`src/rtl/seq_multiplier.sv`:
```
// Sequential shift-add multiplier: WIDTH x WIDTH -> 2*WIDTH product in WIDTH cycles.
// Optional two's-complement mode enabled by defining SEQ_MULT_SIGNED_EN (adds signed_op port).
module seq_multiplier #(
  parameter int WIDTH = 8
) (
  input  logic                 clk,
  input  logic                 rst,
  input  logic                 start,
`ifdef SEQ_MULT_SIGNED_EN
  input  logic                 signed_op,
`endif
  input  logic [WIDTH-1:0]     multiplier,
  input  logic [WIDTH-1:0]     multiplicand,
  output logic                 busy,
  output logic                 done,
  output logic [2*WIDTH-1:0]   product
);

  // state | meaning
  // IDLE  | waiting for start
  // RUN   | one shift-add step per cycle
  // DONE  | product valid, done pulses for one cycle
  typedef enum logic [1:0] {IDLE, RUN, DONE} state_t;

  localparam int CW = (WIDTH > 1) ? $clog2(WIDTH) : 1;

  state_t             state, state_next;
  logic [WIDTH-1:0]   mplier, mcand;
  logic [WIDTH-1:0]   a_in, b_in;
  logic [2*WIDTH-1:0] acc, acc_step, result;
  logic [WIDTH:0]     sum;
  logic [CW-1:0]      count;
  logic               accept, last;
`ifdef SEQ_MULT_SIGNED_EN
  logic               negate;
`endif

  assign accept = start && (state == IDLE || state == DONE);
  assign last   = (count == CW'(WIDTH - 1));
  assign busy   = (state == RUN);
  assign done   = (state == DONE);

  always_ff @(posedge clk or posedge rst) begin
    if (rst) state <= IDLE;
    else     state <= state_next;
  end

  always_comb begin
    state_next = state;
    case (state)
      IDLE:    if (start) state_next = RUN;
      RUN:     if (last)  state_next = DONE;
      DONE:    state_next = start ? RUN : IDLE;
      default: state_next = IDLE;
    endcase
  end

  // Signed mode iterates on magnitudes; the sign is reapplied on the final step.
  always_comb begin
`ifdef SEQ_MULT_SIGNED_EN
    a_in = (signed_op && multiplier[WIDTH-1])   ? -multiplier   : multiplier;
    b_in = (signed_op && multiplicand[WIDTH-1]) ? -multiplicand : multiplicand;
`else
    a_in = multiplier;
    b_in = multiplicand;
`endif
  end

  // Carry out of the upper-half add lands in the MSB after the right shift.
  always_comb begin
    sum      = {1'b0, acc[2*WIDTH-1:WIDTH]} + (mplier[0] ? {1'b0, mcand} : '0);
    acc_step = (2*WIDTH)'({sum, acc[WIDTH-1:0]} >> 1);
`ifdef SEQ_MULT_SIGNED_EN
    result   = negate ? -acc_step : acc_step;
`else
    result   = acc_step;
`endif
  end

  always_ff @(posedge clk or posedge rst) begin
    if (rst) begin
      mplier  <= '0;
      mcand   <= '0;
      acc     <= '0;
      count   <= '0;
      product <= '0;
`ifdef SEQ_MULT_SIGNED_EN
      negate  <= 1'b0;
`endif
    end else if (accept) begin
      mplier  <= a_in;
      mcand   <= b_in;
      acc     <= '0;
      count   <= '0;
`ifdef SEQ_MULT_SIGNED_EN
      negate  <= signed_op && (multiplier[WIDTH-1] ^ multiplicand[WIDTH-1]);
`endif
    end else if (state == RUN) begin
      acc     <= acc_step;
      mplier  <= mplier >> 1;
      count   <= count + 1'b1;
      if (last) product <= result;
    end
  end

endmodule

```
`config.mk`:
```
export PLATFORM = ihp-sg13g2
export DESIGN_NAME = seq_multiplier
export DESIGN_NICKNAME = d
export VERILOG_FILES = /design/src/rtl/seq_multiplier.sv
export SDC_FILE = /design/constraint.sdc
export NUM_CORES = 1
export LEC_CHECK = 0
export BUFFER_PORTS_ARGS = -buffer_cell sg13g2_buf_4
export CAP_MARGIN = 0
export CORE_MARGIN = 20
export CORE_UTILIZATION = 28
export CTS_CLUSTER_DIAMETER = 50
export DETAILED_ROUTE_END_ITERATION = 12
export PLACE_DENSITY = 0.46
export SLEW_MARGIN = 20
export SYNTH_ARGS = -nofsm -noshare
export SYNTH_HDL_FRONTEND = slang
export SYNTH_SLANG_ARGS = --single-unit
```
`constraint.sdc`:
```
create_clock -name clk -period 2.6 [get_ports clk]
set_input_delay 0.52 -clock clk [delete_from_list [all_inputs] [get_ports clk]]
set_output_delay 0.52 -clock clk [all_outputs]
set_load 0.01 [all_outputs]
```
# Word-level counts from Yosys, hierarchy flattened
# Cells that the tools add are included.
# totals
ramBits,0
rom_bits,0
word_cells,31
mem_count,0
regBits,53
output_inout_bits,18
latch_bits,0
# op_classes
div_mod_pow,0
reduce_logical,6
magnitude_cmp,0
shift,0
eq_ne,5
addsub,2
muxes,11
n_mul,0
bitwise,1
# op_table
operator,count
16-bit 2-to-1 mux,2
8-bit 2-to-1 mux,3
8-bit by 8-bit adder with 9-bit output,1
3-bit 2-to-1 mux,2
2-bit one-hot mux with 3 select lines,1
2-bit 2-to-1 mux,2
"3-bit by 1-bit adder with 3-bit output, second input constant",1
"3-bit == test, second input constant",1
3-bit AND reduction,1
"2-bit by 1-bit == test with 1-bit output, second input constant",1
"2-bit == test, second input constant",1
2-bit logical NOT,1
"2-bit by 1-bit inequality test with 1-bit output, second input constant",1
"2-bit inequality test, second input constant",1
2-bit AND reduction,1
2-bit nonzero test,1
1-bit logical AND,1
1-bit logical OR,1
1-bit 2-to-1 mux,1
1-bit inverter,1

# Longest topological paths before layout
# Gate-level depths: netlist of the first run.
# logic_depth
ltp_word,5
mapped_depth,8
ltp_nobuf,7

# Least setup slack after synthesis of the first run
# No wires, ideal clock.
# synth_timing
path_kind,reg-to-reg
from,reg acc[8]
to,reg product[14]
path_stages_with_launch,9
required_ns,2.478
arrival_ns,1.167
setup_time_ns,0.122
period_less_slack_ns,1.289
n_path_buf,1
setup_slack_ns,1.311
path_cell_list,dfrbpq_1 -> a22oi_1 -> o21ai_1 -> a21oi_2 -> a221oi_1 -> buf_4 -> a21oi_2 -> or4_1 -> nand3_1
# synth_via
elab_chain_len,1
# synth_lines
element,line_no,source
start: declaration,30,"logic [2*WIDTH-1:0] acc, acc_step, result;"
start signal: assignment,99,acc <= acc_step;
8-bit by 8-bit adder with 9-bit output,71,"sum = {1'b0, acc[2*WIDTH-1:WIDTH]} + (mplier[0] ? {1'b0, mcand} : '0);"
end signal: assignment,102,if (last) product <= result;
end: declaration,16,output logic [2*WIDTH-1:0] product
# No other way between the ends.
# A chain may end at the register's enable or synchronous reset.

# Worst setup path in the final report of the first run
# Same ends and word-level chain as after synthesis.

==> results.ini, run 1 <==
[clock_network]
tritoncts=done
ctsRootBufferMaster=buf_4
clkTransAtPathRegs_ns=0.05
clockBufferDepth=2
htree_levels=3
cts_setup_buffers=0
clkLatencyLatePin_ns=0.24
cts_buffers=9
cts_resized=0
cts.sinks=52
ctsHoldBuffers=0

[yosys]
ys_seq_area_share_pct=57.0
synth_top_area_cell=dfrbpq_1
synthSimpleGateAreaFrac_pct=16.9
synth_cells=244
synth_area_leaders=dfrbpq_1 57%, mux2_1 6.5%, nand2_1 6.0%
ys_types=28
synth.area.mux_share_pct=6.95
synth_fp_nets=263
yosys.area.top_type_share_pct=57.0
yosysWarnings=1
avgSynthCellArea_um2=18.3
synth_xor_area_share_pct=4.22
syn_area_um2=4470
synth_comb_area_leader=simple AND/OR/NAND/NOR gates
synth_compound_area_share_pct=11.1
synth_seq_cells=52

[timing]
hold_violations=0
layout_min_cycle_time_ns=1.73
fin_setup_tns_ns=0
rsz0062_at_grt=no
timing.fmax_ghz=0.577
maxSlewHeadroom_pct=77.0
drv_fanout=0
slew_viol_final=0
setup_violations=0
fin_crit_sh_pct=66.6
tightest_slew_ns=0.577
hold_slack_ns=0.293
fin_skew_ns=0.00761

[setup_path]
required_ns=2.72
path_class=reg -> reg
worst-path-max-fanout=7
worstRegToRegCells=7
arrival_ns=1.85
timing.rr.start=acc[8]
worst_r2r_endpoint=product[14]
critPathLaunchType=register
rrSetupSlack_ns=0.87
worstSetupEndpointType=register
crit_start=acc[8]

[routing]
drtIter0Drc=69
wl_metal3_um=3910
antenna_left=0
wl_metal2_um=4170
vias_per_cell=6.18
dr_wl_metal4_um=46
wl_per_cell_um=26.9
drc=0
drt-total-wl_um=8150
vias=1873
firstDrtPassIters=4

[global_route]
grt-ovfl-total=0
grt_antenna_before_repair=0
grt_max_degree=9
first_global_vias=1977
grt_first_pass_wirelength_um=12900
grt_usage_pct=4.13

[cells_and_area]
final_cell_mix=52 x dfrbpq_1, 45 x buf_4, 37 x nand2_1
final_common_cell=dfrbpq_1
fin_nets=320
final_layout_size_suffix_gt1_share_pct=16.2
diodes=0
syn_to_final_growth_pct=16.5

[min_path]
hold_start=mplier[1]
hp-class=reg -> reg
hold_end=mplier[1]
hold_path_depth=2

[floorplan]
dieArea_um2=27700
row_count=32
num_io_pins=37
core_um2=15200
taps=0
start_util_pct=29.4
die_y_um=166
die_w_um=166

[power]
p_per_area_nw_per_um2=568
power.total_w=0.00296
power.leakage_nw=649
peakVddDrop_mv=4.58

[job]
cap_violations=0

[placed_design]
dpl.hpwl_um=6210
io_buffers=36
place.gp.congestion=0.503

[status]
outcome=completed

==> synth_stat cells <==
cell type and instances:
a22oi_1 18, inv_1 15, a21o_1 4, or3_1 2
nor2b_1 6, xor2_1 7, or2_1 2, nor2_2 1
nor2_1 12, o21ai_1 18, or4_1 2, a21oi_2 2
buf_4 1, mux2_1 16, a221oi_1 2, and2_1 3
dfrbpq_1 52, nand3_1 9, xnor2_1 6, nor3_1 4
buf_1 9, nand4_1 5, nand2b_1 4, a21oi_1 3
nand2_1 37, nand3b_1 2, mux2_2 1, buf_2 1
==> stage by stage <==
stage | worst slack (ns) | cell area [um^2] | std cells | util [%]
finish | 0.867 | 5210 | 303 | 34.2
CTS | 0.873 | 5210 | 303 | 34.2
floorplan | 0.962 | 4470 | 244 | -
detailed placement | 0.877 | 5050 | 290 | 33.2
global route | 0.707 | 5210 | 303 | 34.2
global placement | 0.912 | 5050 | 290 | 33.2
==> cell families after synthesis <==
logic type	Yosys count
AND/OR/NAND/NOR	89
multiplexers	17
AO/OA/AOI/OAI	47
buffers and inverters	26
flip-flops	52
XOR/XNOR	13
==> report_power, final <==
group          internal, W  switching (W)  total, W
registers          0.00156       0.000175   0.00173
clock network     0.000132       0.000174  0.000307
logic             0.000447       0.000472  0.000918
==> registers in the layout, summed over array words and instances, names as in the netlist <==
| name | count |
|---|---|
| state | 2 |
| count | 3 |
| product | 16 |
| acc | 15 |
| mcand | 8 |
| mplier | 8 |
==> per-layer routing <==
layer | track usage (%) | vias to the layer above | part of all wire [%]
Metal5 | 0 | - | 0.34
Metal4 | 0 | 3 | 0.56
Metal3 | 7.28 | 20 | 48
Metal2 | 9.48 | 852 | 51
Metal1 | - | 998 | -
==> how the worst max path moves through the flow <==
stage | endpoint | slack [ns] | depth (start not counted)
final | product[14] | 0.87 | 7
after CTS | product[14] | 0.87 | 7
after global placement | mcand[0] | 0.91 | 6
after floorplan | acc[10] | 0.96 | 1
after global routing | product[14] | 0.71 | 7
after detailed placement | product[14] | 0.88 | 7
==> layout make-up <==
type,count,area [um^2]
fill,993,10000
sequential,52,2550
multi-input combinational,166,1750
timing repair buffer,57,675
clock buffer,9,131
inverter,15,81.6
clock inverter,4,21.8
==> critical path, cell delays in order (launching register included) <==
cell	delay, ns
dfrbpq_1	0.22
a22oi_1	0.10
o21ai_1	0.23
a21oi_2	0.13
a221oi_1	0.50
a21oi_2	0.17
or4_1	0.21
nand3_1	0.04
(Power assumes the default switching activity.)
==> inputs of run 2 (changes only) <==
Settings changed: PLACE_DENSITY 0.46 to 0.48.
Clock period 2.6 ns to 1.4 ns, I/O delays scaled along.
==> results.ini, run 2 (synthesis gave the netlist of run 1 again) <==
[cells_and_area]
final_common_cell=dfrbpq_1
syn_to_final_growth_pct=20.8
final_cell_mix=49 x dfrbpq_1, 48 x buf_4, 37 x nand2_1
final_layout_size_suffix_gt1_share_pct=19.4
final_cells=320
diodes=0
fillers=996
fin_nets=337
regMostFlops=product
largest_reg_flops=16
final_design_area_no_fill_um2=5400
reg_top3=product x16, acc x15

[timing]
slew_viol_final=0
tightest_slew_ns=0.193
fin_setup_tns_ns=0
rsz0062_at_grt=yes
fin_crit_sh_pct=97.0
setup_violations=0
layout_min_cycle_time_ns=1.36
drv_fanout=0
timing.fmax_ghz=0.736
setup_slack_ns=0.0417
maxSlewHeadroom_pct=92.3
hold_violations=0
hold_slack_ns=0.209
fin_skew_ns=0.00506

[global_route]
grt.metal3_usage_pct=6.92
grtUsagemetal2_pct=9.66
first_global_vias=2028
grt_use_metal4_pct=0
grt_max_degree=9
grt_first_pass_wirelength_um=12700
grt-busiest-layer=Metal2
grt_antenna_before_repair=0
grt-ovfl-total=0
grt_usage_pct=4.07

[floorplan]
taps=0
num_io_pins=37
start_util_pct=29.4
core_um2=15200
row_count=32
die_y_um=166
die_w_um=166
dieArea_um2=27700

[setup_path]
worstSetupEndpointType=register
worst-path-max-fanout=7
path_cells=a22oi_1 > o21ai_1 > a21oi_2 > a221oi_1 > buf_2 > a21oi_2 > or4_1 > nand3_1
slowest_delay_ns=0.21
required_ns=1.51
path_class=reg -> reg
cpMaxStageDelayCell=dfrbpq_2
critPathLaunchType=register
cpMostUsedCell=a21oi_2
arrival_ns=1.47

[status]
outcome=completed

[routing]
vias_per_cell=5.97
antenna_left=0
wl_metal2_um=4260
drt-total-wl_um=8130
wl_metal3_um=3780
firstDrtPassIters=4
vias=1910
drtIter0Drc=53
dr_wl_metal4_um=89
drc=0
wl_per_cell_um=25.4

[clock_network]
cts.sinks=52
tritoncts=done
cts_buffers=9
clkTransAtPathRegs_ns=0.05
clkLatencyLatePin_ns=0.23
clockBufferDepth=2
ctsRootBufferMaster=buf_4
htree_levels=3
ctsHoldBuffers=0

[placed_design]
place.gp.congestion=0.491
dpl_cell_area_um2=5200
dpl.hpwl_um=6230
io_buffers=36
dp_slack_ns=0.0505
dp_cells=304

[job]
cap_violations=0

[power]
p_per_area_nw_per_um2=1040
power.leakage_nw=640
peakVddDrop_mv=12.4

[min_path]
hp-class=in -> reg

[run 2: final timing paths]
path,start,endpoint,slack (ns),depth (start not counted)
max in group asynchronous,rst,state[0],0.71,4
worst max-delay path,mcand[1],product[14],0.04,8
worst max register to register,mcand[1],product[14],0.04,8
worst min register to register,mplier[3],mplier[3],0.29,2
min in group asynchronous,rst,product[5],0.38,2
worst min-delay path,multiplicand[4],mcand[4],0.21,3
[run 2: area by class of cell]
class | instances | area (um^2) | area share (%)
inverters | 15 | 81.6 | 1.51
multi-input cells | 166 | 1770 | 32.8
flip-flops and latches | 52 | 2550 | 47.3
clock buffers | 9 | 131 | 2.42
clock inverters | 4 | 21.8 | 0.403
repair buffers | 74 | 842 | 15.6
[run 2: repair_timing]
action	4_1_cts	5_1_grt
setup buffers	0	3
endpoints found under the setup margin	0	11
resized for setup	0	7
[run 2: routing by layer]
| layer | vias up | part of all wire, % |
|---|---|---|
| Metal1 | 1033 | - |
| Metal2 | 865 | 52 |
| Metal3 | 12 | 46 |
| Metal4 | 0 | 1.1 |
| Metal5 | - | 0 |
[run 2: stage by stage]
stage               util [%]  total power [W]
floorplan                  -          0.00433
global placement        34.2          0.00503
detailed placement      34.2          0.00505
CTS                     35.2          0.00563
global route            35.5          0.00597
finish                  35.5          0.00561
[run 2: report_power, final]
| group | switching, W | total [W] | internal [W] |
|---|---|---|---|
| Sequential | 0.000308 | 0.00321 | 0.00290 |
| Combinational | 0.000910 | 0.00183 | 0.000918 |
| Clock | 0.000328 | 0.000574 | 0.000246 |
[run 2: critical path, delay by kind of cell (launching register included)]
| family | cells | cell delay [ns] |
|---|---|---|
| flops | 1 | 0.21 |
| simple gates | 2 | 0.23 |
| compound gates | 5 | 0.63 |
| buf+inv | 1 | 0.16 |
==> inputs of run 3 (changes only) <==
Settings changed: CORE_UTILIZATION 28 to 25, PLACE_DENSITY 0.48 to 0.45.
==> results.ini, run 3 (synthesis gave the netlist of run 1 again) <==
[status]
outcome=completed

[cells_and_area]
fillers=1161
final_common_cell=dfrbpq_1
reg_top3=product x16, acc x15
largest_reg_flops=16
multi_input_area_um2=1760
final_layout_size_suffix_gt1_share_pct=20.1
seq_area_um2=2550
regMostFlops=product
final_design_area_no_fill_um2=5380
final_cell_mix=49 x dfrbpq_1, 46 x buf_4, 36 x nand2_1
final_util_pct=31.3
diodes=0
fin_nets=336
syn_to_final_growth_pct=20.3
final_cells=319

[routing]
dr_wl_metal4_um=55
vias=1853
wl_metal2_um=4190
antenna_left=0
drc=0
firstDrtPassIters=6
drtIter0Drc=73
drt-total-wl_um=8180
wl_per_cell_um=25.6
wl_metal3_um=3940
vias_per_cell=5.81

[setup_path]
crit_buf_inv=2
required_ns=1.52
worstSetupEndpointType=register
crit_start=acc[8]
cpMaxStageDelayCell=or4_1
arrival_ns=1.48
path_cells=a22oi_1 > o21ai_1 > buf_2 > a21oi_2 > a221oi_1 > buf_2 > nor2_2 > or4_1 > nand3_1
slowest_delay_ns=0.21
rrSetupSlack_ns=0.05
cpMostUsedCell=buf_2
critPathLaunchType=register
crit_family=compound AO/OA/AOI/OAI gates
path_class=reg -> reg
timing.rr.start=acc[8]
worst-path-max-fanout=7

[placed_design]
dpl_cell_area_um2=5160
dpl.hpwl_um=6300
place.gp.congestion=0.499
dp_cells=300
io_buffers=36

[timing]
slew_viol_final=0
rsz0062_at_grt=yes
hold_violations=0
fin_crit_sh_pct=96.7
drv_fanout=0
setup_violations=0
layout_min_cycle_time_ns=1.35
fin_skew_ns=0.00920
hold_slack_ns=0.196
timing.fmax_ghz=0.739
tightest_slew_ns=0.283
maxSlewHeadroom_pct=88.7

[floorplan]
taps=0
dieArea_um2=30200
die_y_um=174
start_util_pct=26.0
die_w_um=174
core_um2=17100
num_io_pins=37
row_count=34

[clock_network]
tritoncts=done
ctsRootBufferMaster=buf_4
clockBufferDepth=2
clkLatencyLatePin_ns=0.25
clkTransAtPathRegs_ns=0.06
htree_levels=3
cts.sinks=52
cts_buffers=9
ctsHoldBuffers=0

[power]
peakVddDrop_mv=10.3
power.leakage_nw=757
power.total_w=0.00560
p_per_area_nw_per_um2=1040

[min_path]
hp-class=in -> reg
hold_start=multiplicand[4]

[global_route]
grt_usage_pct=3.84
grt_first_pass_wirelength_um=13100
grt-ovfl-total=0
grt_max_degree=9
grt_antenna_before_repair=0
first_global_vias=2100

[job]
cap_violations=0

## run 3: area by class of cell
cell class	instances	share of cell area, %
clock buffers	9	2.43
clock inverters	4	0.405
inverters	15	1.52
multi-input cells	166	32.7
flip-flops and latches	52	47.5
repair buffers	73	15.4
## run 3: per-layer routing
layer   global-route usage, %  share of wire [%]
Metal2                   8.77                 51
Metal3                   6.79                 48
Metal4                      0               0.67
Metal5                      0                  0
## run 3: power breakdown
| group | switching [W] | internal, W |
|---|---|---|
| clock | 0.000333 | 0.000246 |
| combinational | 0.000906 | 0.000912 |
| sequential | 0.000304 | 0.00290 |
## run 3: tightest hold or removal path, cell delays in order
cell	delay, ns
buf_4	0.06
nand2_1	0.03
o21ai_1	0.04
## run 3: through the flow
| step | TNS (ns) | setup slack [ns] |
|---|---|---|
| global placement | 0 | 0.0696 |
| CTS | 0 | 0.00550 |
| finish | 0 | 0.0459 |
| floorplan | 0 | 0.00197 |
| detailed placement | 0 | 0.0367 |
| global route | -0.145 | -0.0299 |
## run 3: what timing repair did
item / CTS / global route
resized for setup: 1 / 4
setup endpoints to repair: 1 / 10
setup buffers: 1 / 5
pin swaps: 3 / 13
## run 3: final timing paths
path | to | depth (start not counted)
max | product[14] | 9
min | mcand[4] | 3
max reg2reg | product[14] | 9
min reg2reg | mplier[3] | 2
max in group asynchronous | mplier[0] | 3
min in group asynchronous | count[0] | 2
